### src/rtl/usb_tx_ctrl_p.sv
// usb_tx_ctrl_p -- USB packet transmit controller.
//
// Sequences one USB packet onto a byte serializer: SYNC byte, PID byte,
// optional payload bytes pulled from a transmit buffer, optional CRC16
// bytes, then a two bit-period end-of-packet.
//
// Optional feature macro: USB_TX_CRC16_EN
//   defined   -> data packets carry the two CRC16 bytes (crc16 port present,
//                crc_clr pulses while idle)
//   undefined -> no CRC bytes, no crc16 port, crc_clr held at 0
//
// Handshake semantics: tx_start is a single-cycle request sampled only in
// IDLE; byte_done is consumed only in SYNC/PID/SEND_DATA/CRC_LO/CRC_HI,
// bit_done only in EOP1/EOP2. A pulse on either in any other state is
// dropped, and the state holds until the consuming pulse arrives.
//
// Ports:
//   clk, rst                 clock, asynchronous active-high reset
//   tx_start, tx_packet      start request and packet type (0..7)
//   tx_packet_data           head byte of the transmit buffer
//   buffer_occupancy         bytes held in the transmit buffer
//   byte_done, bit_done      serializer byte / bit-period completion
//   crc16                    running payload CRC (macro builds only)
//   data_to_send             byte presented to the serializer
//   timer_en, timer_clr      bit-period timer control
//   load_en, get_tx_packet_data  payload byte load / buffer pop
//   send_eop                 drive end-of-packet
//   tx_transfer_active       packet in progress
//   tx_error                 one-cycle error pulse
//   crc_clr                  clear the external CRC generator
//   dbg_state_o              current FSM state encoding
module usb_tx_ctrl_p #(
  parameter int MAX_PAYLOAD = 64,
  localparam int OCC_W = $clog2(MAX_PAYLOAD + 1)
) (
  input  logic             clk,
  input  logic             rst,
  input  logic             tx_start,
  input  logic [2:0]       tx_packet,
  input  logic [7:0]       tx_packet_data,
  input  logic [OCC_W-1:0] buffer_occupancy,
  input  logic             byte_done,
  input  logic             bit_done,
`ifdef USB_TX_CRC16_EN
  input  logic [15:0]      crc16,
`endif
  output logic [7:0]       data_to_send,
  output logic             timer_en,
  output logic             timer_clr,
  output logic             load_en,
  output logic             send_eop,
  output logic             tx_transfer_active,
  output logic             get_tx_packet_data,
  output logic             tx_error,
  output logic             crc_clr,
  output logic [3:0]       dbg_state_o
);

  typedef enum logic [3:0] {
    S_IDLE      = 4'd0,
    S_SYNC      = 4'd1,
    S_PID       = 4'd2,
    S_LOAD      = 4'd3,
    S_SEND_DATA = 4'd4,
    S_CRC_LO    = 4'd5,
    S_CRC_HI    = 4'd6,
    S_EOP1      = 4'd7,
    S_EOP2      = 4'd8,
    S_ERROR     = 4'd9
  } state_t;

  localparam logic [OCC_W-1:0] MAX_OCC = OCC_W'(MAX_PAYLOAD);

  state_t           state_q, state_d;
  logic [2:0]       pkt_q, pkt_d;
  logic [OCC_W-1:0] len_q, len_d;
  logic [OCC_W-1:0] cnt_q, cnt_d;
  logic [7:0]       data_q, data_d;
`ifdef USB_TX_CRC16_EN
  logic [15:0]      crc_q, crc_d;
`endif

  logic   start_ok;
  logic   pkt_is_data;
  state_t after_payload;

  assign start_ok    = (tx_packet >= 3'd2) && (tx_packet <= 3'd6) &&
                       (buffer_occupancy <= MAX_OCC);
  assign pkt_is_data = (tx_packet == 3'd2) || (tx_packet == 3'd3);
`ifdef USB_TX_CRC16_EN
  assign after_payload = S_CRC_LO;
`else
  assign after_payload = S_EOP1;
`endif

  assign dbg_state_o = state_q;

  function automatic logic [7:0] pid_byte(input logic [2:0] p);
    case (p)
      3'd2:    pid_byte = 8'hC3;
      3'd3:    pid_byte = 8'h4B;
      3'd4:    pid_byte = 8'hD2;
      3'd5:    pid_byte = 8'h5A;
      3'd6:    pid_byte = 8'h1E;
      default: pid_byte = 8'h00;
    endcase
  endfunction

  always_ff @(posedge clk or posedge rst) begin
    if (rst) begin
      state_q <= S_IDLE;
      pkt_q   <= '0;
      len_q   <= '0;
      cnt_q   <= '0;
      data_q  <= '0;
`ifdef USB_TX_CRC16_EN
      crc_q   <= '0;
`endif
    end else begin
      state_q <= state_d;
      pkt_q   <= pkt_d;
      len_q   <= len_d;
      cnt_q   <= cnt_d;
      data_q  <= data_d;
`ifdef USB_TX_CRC16_EN
      crc_q   <= crc_d;
`endif
    end
  end

  always_comb begin
    state_d            = state_q;
    pkt_d              = pkt_q;
    len_d              = len_q;
    cnt_d              = cnt_q;
    data_d             = data_q;
`ifdef USB_TX_CRC16_EN
    crc_d              = crc_q;
`endif
    data_to_send       = 8'h00;
    timer_en           = 1'b0;
    timer_clr          = 1'b0;
    load_en            = 1'b0;
    send_eop           = 1'b0;
    tx_transfer_active = 1'b0;
    get_tx_packet_data = 1'b0;
    tx_error           = 1'b0;
    crc_clr            = 1'b0;

    if (state_q != S_IDLE && state_q != S_ERROR) begin
      timer_en           = 1'b1;
      tx_transfer_active = 1'b1;
    end

    case (state_q)
      S_IDLE: begin
        timer_clr    = 1'b1;
        data_to_send = 8'h01;
`ifdef USB_TX_CRC16_EN
        crc_clr      = 1'b1;
`endif
        cnt_d        = '0;
        if (tx_start) begin
          if (start_ok) begin
            state_d = S_SYNC;
            pkt_d   = tx_packet;
            // Length is frozen here; later occupancy only guards underrun.
            len_d   = pkt_is_data ? buffer_occupancy : '0;
          end else begin
            state_d = S_ERROR;
          end
        end
      end
      S_SYNC: begin
        data_to_send = 8'h01;
        if (byte_done) state_d = S_PID;
      end
      S_PID: begin
        data_to_send = pid_byte(pkt_q);
        if (byte_done) begin
          if (pkt_q >= 3'd4)     state_d = S_EOP1;
          else if (len_q == '0)  state_d = after_payload;
          else                   state_d = S_LOAD;
        end
      end
      S_LOAD: begin
        data_to_send = data_q;
        if (buffer_occupancy == '0) begin
          state_d = S_ERROR;
        end else begin
          load_en            = 1'b1;
          get_tx_packet_data = 1'b1;
          data_d             = tx_packet_data;
          cnt_d              = cnt_q + 1'b1;
          state_d            = S_SEND_DATA;
        end
      end
      S_SEND_DATA: begin
        data_to_send = data_q;
        if (byte_done) begin
          if (cnt_q < len_q) state_d = S_LOAD;
          else               state_d = after_payload;
        end
      end
`ifdef USB_TX_CRC16_EN
      S_CRC_LO: begin
        data_to_send = crc_q[7:0];
        if (byte_done) state_d = S_CRC_HI;
      end
      S_CRC_HI: begin
        data_to_send = crc_q[15:8];
        if (byte_done) state_d = S_EOP1;
      end
`endif
      S_EOP1: begin
        send_eop = 1'b1;
        if (bit_done) state_d = S_EOP2;
      end
      S_EOP2: begin
        send_eop = 1'b1;
        if (bit_done) state_d = S_IDLE;
      end
      S_ERROR: begin
        tx_error = 1'b1;
        state_d  = S_IDLE;
      end
      default: state_d = S_IDLE;
    endcase

`ifdef USB_TX_CRC16_EN
    // Snapshot the CRC on the edge that enters CRC_LO so both bytes agree.
    if (state_d == S_CRC_LO && state_q != S_CRC_LO) crc_d = crc16;
`endif
  end

endmodule

### config.mk
export PLATFORM = ihp-sg13g2
export DESIGN_NAME = usb_tx_ctrl_p
export DESIGN_NICKNAME = d
export VERILOG_FILES = /design/src/rtl/usb_tx_ctrl_p.sv
export SDC_FILE = /design/constraint.sdc
export NUM_CORES = 1
export LEC_CHECK = 0
export BUFFER_PORTS_ARGS = -buffer_cell sg13g2_buf_2
export CAP_MARGIN = 15
export CORE_MARGIN = 20
export CORE_UTILIZATION = 50
export DETAILED_ROUTE_END_ITERATION = 8
export PLACE_DENSITY = 0.78
export SETUP_SLACK_MARGIN = 0.15
export SYNTH_ARGS = -nofsm -noshare
export SYNTH_HDL_FRONTEND = slang
export SYNTH_SLANG_ARGS = --single-unit
### constraint.sdc
create_clock -name clk -period 0.95 [get_ports clk]
set_input_delay 0.19 -clock clk [delete_from_list [all_inputs] [get_ports clk]]
set_output_delay 0.19 -clock clk [all_outputs]
set_load 0.1 [all_outputs]
### ihp-sg13g2_excerpts/config.mk
# Excerpt of ihp-sg13g2/config.mk
# A value set with ?= is a default, which the design's own settings replace.
export DONT_USE_CELLS += \
sg13g2_lgcp_1 \
sg13g2_sighold \
sg13g2_slgcp_1 \
sg13g2_dfrbp_2
export IO_PLACER_V ?= Metal2
export IO_PLACER_H ?= Metal3
export MIN_ROUTING_LAYER    ?= Metal2
export MAX_ROUTING_LAYER    ?= Metal5
### ihp-sg13g2_excerpts/tech.lef
# Excerpt of ihp-sg13g2/lef/sg13g2_tech.lef
LAYER Metal1
  TYPE ROUTING ;
  DIRECTION HORIZONTAL ;
  PITCH 0.42 ;
  WIDTH 0.16 ;
END Metal1
LAYER Metal2
  TYPE ROUTING ;
  DIRECTION VERTICAL ;
  PITCH 0.48 ;
  WIDTH 0.20 ;
END Metal2
LAYER Metal3
  TYPE ROUTING ;
  DIRECTION HORIZONTAL ;
  PITCH 0.42 ;
  WIDTH 0.20 ;
END Metal3
LAYER Metal4
  TYPE ROUTING ;
  DIRECTION VERTICAL ;
  PITCH 0.48 ;
  WIDTH 0.20 ;
END Metal4
LAYER Metal5
  TYPE ROUTING ;
  DIRECTION HORIZONTAL ;
  PITCH 0.42 ;
  WIDTH 0.20 ;
END Metal5
# Excerpt of ihp-sg13g2/lef/sg13g2_stdcell.lef
SITE CoreSite
  CLASS CORE ;
  SIZE 0.48 BY 3.78 ;
END CoreSite
### ihp-sg13g2_excerpts/setRC.tcl
# Excerpt of ihp-sg13g2/setRC.tcl
# kohm/um and pF/um, for estimates until the routed wires are extracted.
set_layer_rc -layer Metal2 -resistance 2.53519E-03 -capacitance 1.69121E-04
set_layer_rc -layer Metal3 -resistance 1.54329E-03 -capacitance 1.82832E-04
set_layer_rc -layer Metal4 -resistance 6.31424E-04 -capacitance 1.66454E-04
set_layer_rc -layer Metal5 -resistance 6.84051E-04 -capacitance 8.57431E-05
set_wire_rc -signal -resistance 2.07259E-03 -capacitance 1.73072E-04
set_wire_rc -clock -resistance 2.48603E-03 -capacitance 1.44812E-04
### ihp-sg13g2_excerpts/cells.lib
/* Excerpt of the cell library that the flow read, with its values unchanged. It holds, for a
   selection of cell families, the type with the most instances after synthesis of the first run. It
   also covers part of the worst setup path after synthesis of the first run. Delay tables are given
   for some arcs of that path. The other tables are samples, cut to their first index points.
   Everything else is left out. */
/* ihp-sg13g2/lib/sg13g2_stdcell_typ_1p20V_25C.lib */
library (sg13g2_stdcell_typ_1p20V_25C) {
  delay_model : table_lookup;
  capacitive_load_unit (1,pf);
  leakage_power_unit : "1pW";
  time_unit : "1ns";
  voltage_unit : "1V";
  nom_temperature : 25;
  nom_voltage : 1.2;
  operating_conditions (sg13g2_stdcell_typ_1p20V_25C) {
    process : 1;
    temperature : 25;
    voltage : 1.2;
  }
  power_lut_template (POWER_7x7ds1) {
    variable_1 : input_transition_time;
    variable_2 : total_output_net_capacitance;
  }
  lu_table_template (TIMING_DELAY_7x7ds1) {
    variable_1 : input_net_transition;
    variable_2 : total_output_net_capacitance;
  }
  power_lut_template (passive_POWER_7x1ds1) {
    variable_1 : input_transition_time;
  }
  cell (sg13g2_dfrbpq_1) {
    area : 48.9888;
    cell_leakage_power : 510.516;
    pin (Q) {
      direction : "output";
      function : "IQ";
    }
    pin (CLK) {
      direction : "input";
      capacitance : 0.00276968;
      rise_capacitance : 0.00296935;
      fall_capacitance : 0.00253673;
      internal_power () {
        rise_power (passive_POWER_7x1ds1) {
          index_1 ("0.0186, 0.0966");
          values ( \
            "0.0110468, 0.0106605" \
          );
        }
      }
    }
    pin (D) {
      direction : "input";
      capacitance : 0.00141962;
      rise_capacitance : 0.00140953;
      fall_capacitance : 0.00142972;
    }
    pin (RESET_B) {
      direction : "input";
      capacitance : 0.00508666;
      rise_capacitance : 0.00509659;
      fall_capacitance : 0.00507838;
    }
    ff (IQ,IQN) {
      clear : "RESET_B'";
      clocked_on : "CLK";
      next_state : "D";
    }
  }
  cell (sg13g2_inv_1) {
    area : 5.4432;
    pin (Y) {
      direction : "output";
      function : "!(A)";
      timing () {
        related_pin : "A";
        timing_sense : negative_unate;
        timing_type : combinational;
        cell_fall (TIMING_DELAY_7x7ds1) {
          index_1 ("0.0186, 0.0966, 0.174, 0.3294, 0.6408, 1.263, 2.5074");
          index_2 ("0.001, 0.0234, 0.039, 0.0648, 0.108, 0.18, 0.3");
          values ( \
            "0.0198838, 0.0721482, 0.106608, 0.163526, 0.258838, 0.417664, 0.68239", \
            "0.0396842, 0.11785, 0.155482, 0.21366, 0.309006, 0.467732, 0.732414", \
            "0.0504068, 0.151895, 0.196172, 0.259858, 0.357974, 0.517016, 0.781368", \
            "0.0639681, 0.20284, 0.259958, 0.33725, 0.447722, 0.613551, 0.87889", \
            "0.0825663, 0.278092, 0.355484, 0.457674, 0.59548, 0.788178, 1.07181", \
            "0.10692, 0.382434, 0.493138, 0.633677, 0.820791, 1.06594, 1.40599", \
            "0.138582, 0.518518, 0.678865, 0.883179, 1.1421, 1.4823, 1.92415" \
          );
        }
      }
    }
    pin (A) {
      direction : "input";
      capacitance : 0.00286745;
      rise_capacitance : 0.0029192;
      fall_capacitance : 0.00281571;
    }
  }
  cell (sg13g2_mux2_1) {
    area : 18.144;
    cell_leakage_power : 246.339;
    pin (X) {
      direction : "output";
      function : "(!S*A0)+(S*A1)";
      internal_power () {
        related_pin : "S";
        rise_power (POWER_7x7ds1) {
          index_1 ("0.0186, 0.0966, 0.174");
          index_2 ("0.001, 0.0234, 0.039");
          values ( \
            "0.00907677, 0.00945737, 0.00948487", \
            "0.00898543, 0.00934673, 0.00940513", \
            "0.00895423, 0.00924473, 0.00930633" \
          );
        }
      }
    }
    pin (A0) {
      direction : "input";
      capacitance : 0.00278055;
      rise_capacitance : 0.00282301;
      fall_capacitance : 0.00273808;
    }
    pin (A1) {
      direction : "input";
      capacitance : 0.00288461;
      rise_capacitance : 0.0029269;
      fall_capacitance : 0.00284232;
    }
    pin (S) {
      direction : "input";
      capacitance : 0.00505031;
      rise_capacitance : 0.00509659;
      fall_capacitance : 0.00500403;
    }
  }
  cell (sg13g2_nor2_1) {
    area : 7.2576;
    cell_leakage_power : 82.9235;
    pin (Y) {
      direction : "output";
      function : "!(A+B)";
      timing () {
        related_pin : "B";
        timing_sense : negative_unate;
        timing_type : combinational;
        cell_fall (TIMING_DELAY_7x7ds1) {
          index_1 ("0.0186, 0.0966, 0.174, 0.3294, 0.6408, 1.263, 2.5074");
          index_2 ("0.001, 0.0234, 0.039, 0.0648, 0.108, 0.18, 0.3");
          values ( \
            "0.0219387, 0.0737406, 0.108211, 0.165142, 0.260506, 0.419373, 0.68405", \
            "0.0431965, 0.119781, 0.157191, 0.215366, 0.310773, 0.469518, 0.734276", \
            "0.0545436, 0.154157, 0.198188, 0.261703, 0.359724, 0.518755, 0.783124", \
            "0.0688692, 0.205559, 0.262306, 0.339533, 0.449556, 0.615191, 0.880689", \
            "0.0873237, 0.280785, 0.358076, 0.459941, 0.597672, 0.790102, 1.0737", \
            "0.10902, 0.384406, 0.495475, 0.63532, 0.822689, 1.06863, 1.40788", \
            "0.131103, 0.515321, 0.67762, 0.882984, 1.14255, 1.48329, 1.92656" \
          );
        }
      }
    }
    pin (A) {
      direction : "input";
      capacitance : 0.00304068;
      rise_capacitance : 0.00301218;
      fall_capacitance : 0.00306918;
    }
    pin (B) {
      direction : "input";
      capacitance : 0.00291906;
      rise_capacitance : 0.00299277;
      fall_capacitance : 0.00284534;
    }
  }
  cell (sg13g2_o21ai_1) {
    area : 9.072;
    cell_leakage_power : 126.64;
    pin (Y) {
      direction : "output";
      function : "!((A1+A2)*B1)";
    }
    pin (A1) {
      direction : "input";
      capacitance : 0.00337155;
      rise_capacitance : 0.00346418;
      fall_capacitance : 0.00327892;
    }
    pin (A2) {
      direction : "input";
      capacitance : 0.0033406;
      rise_capacitance : 0.00352754;
      fall_capacitance : 0.00315366;
    }
    pin (B1) {
      direction : "input";
      capacitance : 0.00320963;
      rise_capacitance : 0.00329962;
      fall_capacitance : 0.00311964;
    }
  }
}
# Word-level counts from Yosys, hierarchy flattened
# Cells that the tools add are included.
totals:
  reg_bits: 29
  out_inout_bits: 20
classes:
  addsub: 1
  order_cmp: 5
  eq_ne: 22
  muxes: 23
  n_bitwise: 1
  n_reduce_logical: 16
ops:
  columns: ["cell", "n"]
  rows:
  - ["8-bit case mux with 5 select lines", 1]
  - ["4-bit 2-to-1 mux", 8]
  - ["4-bit case mux with 7 select lines", 1]
  - ["8-bit case mux with 3 select lines", 1]
  - ["7-bit logical NOT", 2]
  - ["7-bit 2-to-1 mux", 2]
  - ["2-bit inequality test (second input constant)", 7]
  - ["7-bit case mux with 2 select lines", 1]
  - ["3-bit by 2-bit == test with 1-bit output (second input constant)", 4]
  - ["3-bit == test (second input constant)", 3]
  - ["3-bit 2-to-1 mux", 3]
  - ["4-bit by 2-bit == test with 1-bit output (second input constant)", 2]
  - ["4-bit by 3-bit == test with 1-bit output (second input constant)", 2]
  - ["4-bit == test (second input constant)", 2]
  - ["7-bit by 1-bit adder with 7-bit output (second input constant)", 1]
  - ["7-bit less-or-equal comparator (second input constant)", 1]
  - ["7-bit less-than comparator", 1]
  - ["1-bit 2-to-1 mux", 6]
  - ["6-bit AND reduction", 1]
  - ["2-bit OR reduction", 3]
  - ["4-bit by 1-bit == test with 1-bit output (second input constant)", 1]
  - ["4-bit logical NOT", 1]
  - ["4-bit inequality test (second input constant)", 1]
  - ["2-bit AND reduction", 2]
  - ["other kinds (9)", 11]

# Logic depth before layout (Yosys ltp)
# Gate-level depths: netlist of the first run.
depth:
  ltp_word: 6
  ltp_mapped: 7
  ltp_nobuf: 5

# Worst setup path before layout of the first run
# Ideal clock, no wire load.
synth_timing:
  path_kind: "flip-flop to output port"
  from: "register state_q[0] (netlist: dbg_state_o[0])"
  to: "output port tx_transfer_active"
  arrival_ns: 2.956
  setup_slack_ns: -2.196
  path_stages_with_launch: 6
  path_cell_list: "dfrbpq_1 -> buf_2 -> inv_1 -> nor3_1 -> nor2_1 -> buf_1"
synth_via:
  elab_chain_cells: 3
  elab_cells_between_ends: 4
  classes_between: "1 x eq/ne; 1 x mux; 2 x reduce/logical"
synth_rtl:
  columns: ["item", "line", "source"]
  rows:
  - ["from (decl)", "74", "state_t state_q, state_d;"]
  - ["from (signal assigned)", "120", "state_q <= state_d;"]
  - ["4-bit inequality test / 4-bit nonzero test (equally long branches)", "150", "if (state_q != S_IDLE && state_q != S_ERROR) begin"]
  - ["1-bit logical AND *", "150", null]
  - ["1-bit 2-to-1 mux *", null, null]
  - ["to (decl)", "52", "output logic tx_transfer_active,"]
# Mark *: on every way between the ends. The rest lies on a longest branch, timed or not.

# Worst setup path in the final report of the first run
layout_timing:
  from: "register state_q[2] (netlist: dbg_state_o[2])"
  to: "output port tx_transfer_active"
layout_via:
  elab_chain_cells: 3
  elab_cells_between_ends: 4
  classes_between: "1 x eq/ne; 1 x mux; 2 x reduce/logical"
layout_rtl:
  columns: ["item", "line"]
  rows:
  - ["4-bit inequality test / 4-bit nonzero test (equally long branches)", "150"]
  - ["1-bit logical AND *", "150"]
  - ["1-bit 2-to-1 mux *", "150"]
# Marked as above.

# Use of the excerpt's cells after synthesis of the first run
synth_cells_by_type:
  columns: ["cell_type", "n", "area_um2"]
  rows:
  - ["dfrbpq_1", 29, 1420.7]
  - ["mux2_1", 20, 362.9]
  - ["nor2_1", 15, 108.9]
  - ["o21ai_1", 14, 127.0]
  - ["inv_1", 11, 59.9]
  - ["types not in the excerpt (25)", 120, 1230.0]
  - ["all cells", 209, 3309.3]

# Cell delays on the worst setup path before layout of the first run
# Ideal clock, no wire load.
synth_launch:
  path_kind: "flip-flop to output port"
  launch_clock_arrival_ns: 0.0000
synth_arcs:
  columns: ["cell_type", "pins", "edges", "input_slew_ns", "fanout", "output_load_pF", "arc_delay_ns", "t_out_ns"]
  rows:
  - ["dfrbpq_1", "CLK -> Q", "rise -> rise", 0.0000, 6, 0.1171, 0.4725, 0.4725]
  - ["buf_2", "A -> X", "rise -> rise", 0.4790, 10, 0.0299, 0.2275, 0.7000]
  - ["inv_1", "A -> Y", "rise -> fall", 0.0831, 4, 0.0121, 0.0728, 0.7728]
  - ["nor3_1", "B -> Y", "fall -> rise", 0.0543, 2, 0.1030, 0.9796, 1.7524]
  - ["nor2_1", "B -> Y", "rise -> fall", 1.2826, 2, 0.1022, 0.8026, 2.5550]
  - ["buf_1", "A -> X", "fall -> fall", 0.5881, 1, 0.1000, 0.4006, 2.9555]
synth_path_end:
  arrival_ns: 2.9555
  required_time_ns: 0.7600
  setup_slack_ns: -2.1955

==> metrics.yaml, run 1 <==
drt:
  wl_metal4_um: 961
  first_pass_iters: 4
  metal3_length_mm: 4.24
  routedWlPerCell_um: 30.8
  drc_errors: 0
  vias_per_cell: 6.36
  drt_first_iter_violations: 271
  drt.antenna.violating_nets: 0
  vias: 2276
  highest_layer: "Metal4"
  wirelength_mm: 11.0
  routedLengthmetal2_mm: 5.85
grt:
  track_usage: 0.0953
  grt_antenna_before_repair: 0
  grt-ovfl-total: 0
  grt_max_degree: 9
  grt_pass1_vias: 2091
  grt_pass1_wl_mm: 14.9
sta:
  slew_viol_final: 0
  fanout_violations: 0
  fin_tns_setup_ns: -16.17
  rsz0062_at_grt: "true"
  min_period_ns: 1.41
  layout_setup_ws_ns: -0.458
  finalClockSkew_ns: 0.00787
  clock.fmax_mhz: 710
  finalSetupViolations: 45
  hold_viol_final: 0
  worst_pin_slew_ns: 0.280
  relSlewSlack: 0.888
  period_share: 1.48
clock_tree:
  cts_tree: "built"
  path_clk_slew_ns: 0.04
  cts_root_buf: "buf_4"
  hold_buffers: 0
  clock_path_buffers: 2
  clk_latency_ns: 0.22
  htree_levels: 3
  cts_inserted_buffers: 9
  cts_sinks: 29
setup_path:
  startpoint: "dbg_state_o[2]"
  critPathRequiredTime_ns: 0.76
  startpoint_type: "flop"
  r2r_cells: 14
  critPathArrivalTime_ns: 1.22
  critPathCaptureType: "primary output"
  endpoint: "tx_transfer_active"
  r2r-start: "dbg_state_o[2]"
  reg2reg_to: "dbg_state_o[0]"
  worst-r2r-setup-slack_ns: -0.45
  crit_type: "reg -> out"
  cp_max_fo: 6
power_and_ir_drop:
  power_frac_clock: 0.079
  switchingPower_uw: 3780
  power_density_mw_per_mm2: 1690
  p_int_uw: 5930
  irDropWorstVdd_mv: 11.7
  p_sw_frac: 0.389
  combPwrFrac: 0.648
  pwr-share-seq: 0.273
  leakage_uw: 0.109
  power_uw: 9710
cells_and_area:
  nets: 376
  antenna_cells: 0
  syn2layout_area_growth_pct: 73.1
  drive_gt1_frac: 0.369
  multi_input_area_mm2: 0.00184
  fillers: 113
  regArea_mm2: 0.00143
logic_synthesis:
  syn-num-nets: 232
  seq_area_frac_synth: 0.429
  synth_top_area_frac: 0.429
  yosysTopAreaCell: "dfrbpq_1"
  synth_area_per_cell_um2: 15.8
  synth_area_leaders: "dfrbpq_1, mux2_1, o21ai_1, nand2b_1, nor2_1"
  synth-seq-cells: 29
  netlist_area_mm2: 0.00331
  syn-instance-count: 209
  yosys_warnings: 1
  yosysUniqueCellTypes: 30
placed_design:
  portBuffers: 41
  dp.final_hpwl_mm: 5.86
  gp_congestion: 0.516
die:
  fp.dieW_um: 121
  ioPinCount: 43
  initial_core_util: 0.540
  fp.dieArea_mm2: 0.0147
  coreArea_mm2: 0.00613
  tap_cells: 0
  die_h_um: 121
  num_rows: 20
outcome:
  violations: "setup timing"
  status: "complete, but fails checks"
min_path:
  hold_class: "in -> reg"
run:
  drv_cap: 0
routing by layer:
metal   vias to the layer above  GRT usage
Metal1                     1036          -
Metal2                     1081      0.257
Metal3                      159      0.131
Metal4                        0     0.0105
Metal5                        -          0
cells in the mapped netlist, drive strengths merged:
master and count:
nor4 6, or4 1, or2 2, nand2b 13, mux2 20, xor2 1
inv 11, dfrbpq 29, nand3b 3, nand3 8, and3 1, nor2 18
nor3 9, o21ai 14, nor2b 9, and2 9, a21o 4, nand4 3
buf 13, nand2 12, a21oi 7, a22oi 5, tielo 1, a221oi 3
xnor2 7
placed cells by master, fill, tap and decap left out, types with 10 or more instances in the layout:
master	n
buf_2	37
dfrbpq_1	23
o21ai_1	14
buf_8	17
nand2b_1	12
nor2_1	11
inv_1	10
buf_1	72
buf_16	20
mux2_1	20
buf_4	13
power by group through the flow:
stage,logic (uW),registers (uW),clock network [uW]
floorplan,2840,2780,0
global placement,4790,2590,0
detailed placement,4880,2620,0
CTS,5700,2600,732
global route,6520,2690,818
finish,6290,2650,765
per-stage QoR:
step / cells / area, um^2 / utilization / setup slack [ns] / hold slack (ns)
finish: 358 / 5730 / 0.934 / -0.458 / 0.162
global route: 358 / 5730 / 0.934 / -0.524 / 0.144
CTS: 348 / 5520 / 0.901 / -0.365 / 0.160
detailed placement: 309 / 4800 / 0.783 / -0.185 / 0.316
global placement: 309 / 4800 / 0.783 / -0.140 / 0.309
floorplan: 209 / 3570 / - / -0.937 / 0.298
cells by family (layout without fill, tap and decap cells):
| logic type | count (synthesis) | after routing | share of synthesized area |
|---|---|---|---|
| AO/OA/AOI/OAI | 33 | 33 | 0.102 |
| other | 1 | 1 | 0.00219 |
| AND/OR/NAND/NOR | 94 | 94 | 0.259 |
| flip-flops | 29 | 29 | 0.429 |
| multiplexers | 20 | 20 | 0.110 |
| buffers and inverters | 24 | 173 | 0.0625 |
| XOR/XNOR | 8 | 8 | 0.0351 |
worst max-delay path: stages (launching register included):
cell and delay, ns:
dfrbpq_2 0.21, buf_2 0.10, buf_8 0.09, nand2b_1 0.11, buf_1 0.11, nor3_2 0.13, nor2_2 0.12, buf_16 0.11
sequential cells by signal (all words and copies together) (netlist names):
register     flops
len_q            7
dbg_state_o      4
pkt_q            3
data_q           8
cnt_q            7
worst min-delay path by stage:
stage	start	to	cells after the start
floorplan	data_q[5]	data_q[5]	1
global placement	data_q[7]	data_q[7]	1
detailed placement	data_q[3]	data_q[3]	1
CTS	tx_packet_data[3]	data_q[3]	2
global route	tx_packet_data[5]	data_q[5]	2
finish	tx_packet_data[2]	data_q[2]	2
final cells by class:
cell class	count	area share
clock buffers	13	0.0279
clock inverters	3	0.00285
inverters	11	0.0130
multi-input cells	155	0.322
flip-flops and latches	29	0.250
tie cells	1	0.00127
repair buffers	146	0.383
repair_timing:
item                                    in CTS  in global routing
pin swaps                                   17                 17
endpoints found under the hold margin        0                  0
resized for setup                           46                 24
endpoints found under the setup margin      48                 48
setup buffers                               23                 10
Note: power is estimated with default switching activity, not from simulation.
==> run 2: changes to the inputs <==
CORE_MARGIN = 35   (was 20)
==> run 2 against run 1 <==
Compared with the run above: critical endpoint is now data_to_send[2]; clock skew rose by 0.0012 ns; total power up 2.4%; flip-flop and latch count unchanged; the run still ends with setup timing unresolved; register-to-register slack about the same; routed wire length up 13%; maximum frequency shrank 5.6%; via count rose by 3.6%; core utilization is 0.92 points higher.
==> metrics.yaml, run 2 (synthesized netlist as in run 1, its figures left out) <==
sta:
  layout_setup_ws_ns: -0.542  # -0.0833 ns
  slew_viol_final: 0  # unchanged
  hold_viol_final: 0  # unchanged
  whs_ns: 0.154  # -0.00845 ns
  rsz0062_at_grt: "true"
  finalClockSkew_ns: 0.00906  # +0.00118 ns
  fanout_violations: 0  # unchanged
  fin_tns_setup_ns: -16.19  # -0.0255 ns
  worst_pin_slew_ns: 0.258  # -0.0224 ns
  min_period_ns: 1.49  # +0.0833 ns
  finalSetupViolations: 47  # +4.4%
  clock.fmax_mhz: 670  # -5.6%
  relSlewSlack: 0.897  # +0.00892
  period_share: 1.57  # +0.0877
cells_and_area:
  multi_input_area_mm2: 0.00182  # -1.3%
  syn2layout_area_growth_pct: 74.8
  final_common_cell: "buf_1"
  regMostFlops: "data_q"
  nets: 372  # -1.1%
  antenna_cells: 0  # unchanged
  fillers: 119  # +5.3%
  largest_register_ffs: 8  # unchanged
  layout_common_cells: "buf_1, buf_2, dfrbpq_1, buf_16, mux2_1"
  regArea_mm2: 0.00143  # -0.13%
  final_area_mm2: 0.00578  # +0.98%
  drive_gt1_frac: 0.362  # -0.00713
  top_regs: "data_q (8), cnt_q (7), len_q (7)"
grt:
  grt-ovfl-total: 0  # unchanged
  grt_antenna_before_repair: 0  # unchanged
  track_usage: 0.0539  # -0.0414
  grt_max_degree: 9  # unchanged
  grt_pass1_vias: 1984  # -5.1%
  grt_pass1_wl_mm: 14.1  # -5.3%
drt:
  vias_per_cell: 6.66  # +4.8%
  wirelength_mm: 12.5  # +13%
  drt.antenna.violating_nets: 0  # unchanged
  drt_first_iter_violations: 289  # +6.6%
  drc_errors: 0  # unchanged
  vias: 2359  # +3.6%
  routedWlPerCell_um: 35.2  # +14%
  first_pass_iters: 4  # unchanged
placed_design:
  portBuffers: 41  # unchanged
  place_ws_ns: -0.201  # -0.0160 ns
  dp.final_hpwl_mm: 6.47  # +11%
  placed_cell_area_mm2: 0.00485  # +0.91%
  gp_congestion: 0.519  # +0.62%
min_path:
  hold_class: "in -> reg"
  min_to: "data_q[5]"
  hold_depth: 2  # unchanged
  hp-start: "tx_packet_data[5]"
setup_path:
  crit_type: "reg -> out"
  worst-r2r-setup-slack_ns: -0.44  # about the same
  startpoint_type: "flop"
  crit_slowest_cell: "dfrbpq_2"
  critPathMaxStageDelay_ns: 0.21  # about the same
  cp_max_fo: 7  # +1
  critPathArrivalTime_ns: 1.30  # +0.08 ns
  path_cells: "nor2b_1 -> a22oi_1 -> nor2_2 -> buf_8 -> buf_1 -> a22oi_1 -> inv_4 -> buf_16"
  crit_top_cell: "a22oi_1"
  r2r_cells: 10  # -4
  reg2reg_to: "cnt_q[5]"
  path_buf_inv: 4  # unchanged
  cp_top_family: "buffers and inverters"
  critPathRequiredTime_ns: 0.76  # about the same
  r2r-start: "dbg_state_o[2]"
  critPathCaptureType: "primary output"
clock_tree:
  cts_inserted_buffers: 9  # unchanged
  clk_latency_ns: 0.23  # about the same
  cts_root_buf: "buf_4"
  clock_path_buffers: 2  # unchanged
  cts_tree: "built"
  cts_sinks: 29  # unchanged
  htree_levels: 3  # unchanged
  hold_buffers: 0  # unchanged
  path_clk_slew_ns: 0.04  # about the same
die:
  fp.dieW_um: 151  # +25%
  num_rows: 20  # unchanged
  die_h_um: 151  # +25%
  tap_cells: 0  # unchanged
  ioPinCount: 43  # unchanged
  coreArea_mm2: 0.00613  # unchanged
  fp.dieArea_mm2: 0.0229  # +56%
  initial_core_util: 0.540  # unchanged
outcome:
  violations: "setup timing"
  status: "complete, but fails checks"
power_and_ir_drop:
  leakage_uw: 0.107  # -2.3%
  irDropWorstVdd_mv: 20.4  # +74%
  power_density_mw_per_mm2: 1720  # +1.4%
run:
  drv_cap: 0  # unchanged
run 2: area by class of cell:
type,count,area share
repair buffers,142,0.394
multi-input cells,155,0.315
flip-flops and latches,29,0.247
clock buffers,13,0.0276
inverters,11,0.0125
clock inverters,3,0.00282
tie cells,1,0.00125
run 2: repair_timing:
action / 4_1_cts / 5_1_grt
pin swaps: 16 / 25
endpoints found under the setup margin: 48 / 48
setup buffers: 14 / 16
resized for setup: 37 / 33
run 2: metrics by stage:
step                      power [uW]  utilization  cells
final                           9940        0.943    354
after global routing           10200        0.943    354
after global placement          7490        0.790    308
after floorplan                 5620            -    209
after CTS                       8920        0.882    338
after detailed placement        7590        0.790    308
run 2: worst max path at each step:
stage | startpoint | end | slack [ns] | cells after the start
floorplan | dbg_state_o[2] | tx_transfer_active | -0.94 | 5
global placement | dbg_state_o[2] | dbg_state_o[2] | -0.18 | 6
detailed placement | buffer_occupancy[4] | len_q[5] | -0.20 | 7
CTS | dbg_state_o[2] | data_to_send[6] | -0.38 | 6
global route | dbg_state_o[0] | data_to_send[2] | -0.58 | 8
finish | dbg_state_o[0] | data_to_send[2] | -0.54 | 8
run 2: routing by layer:
metal   global-route usage  part of all wire  vias up  wire length [um]
Metal2               0.136              0.48     1123              5950
Metal5                   0            0.0010        -                13
Metal4             0.00187              0.13        2              1640
Metal1                   -                 -     1029                 -
Metal3              0.0831              0.39      205              4860
run 2: power by group:
part	switching, uW	internal (uW)	total, uW
clock network	373	403	776
logic	3160	3330	6490
registers	334	2340	2670
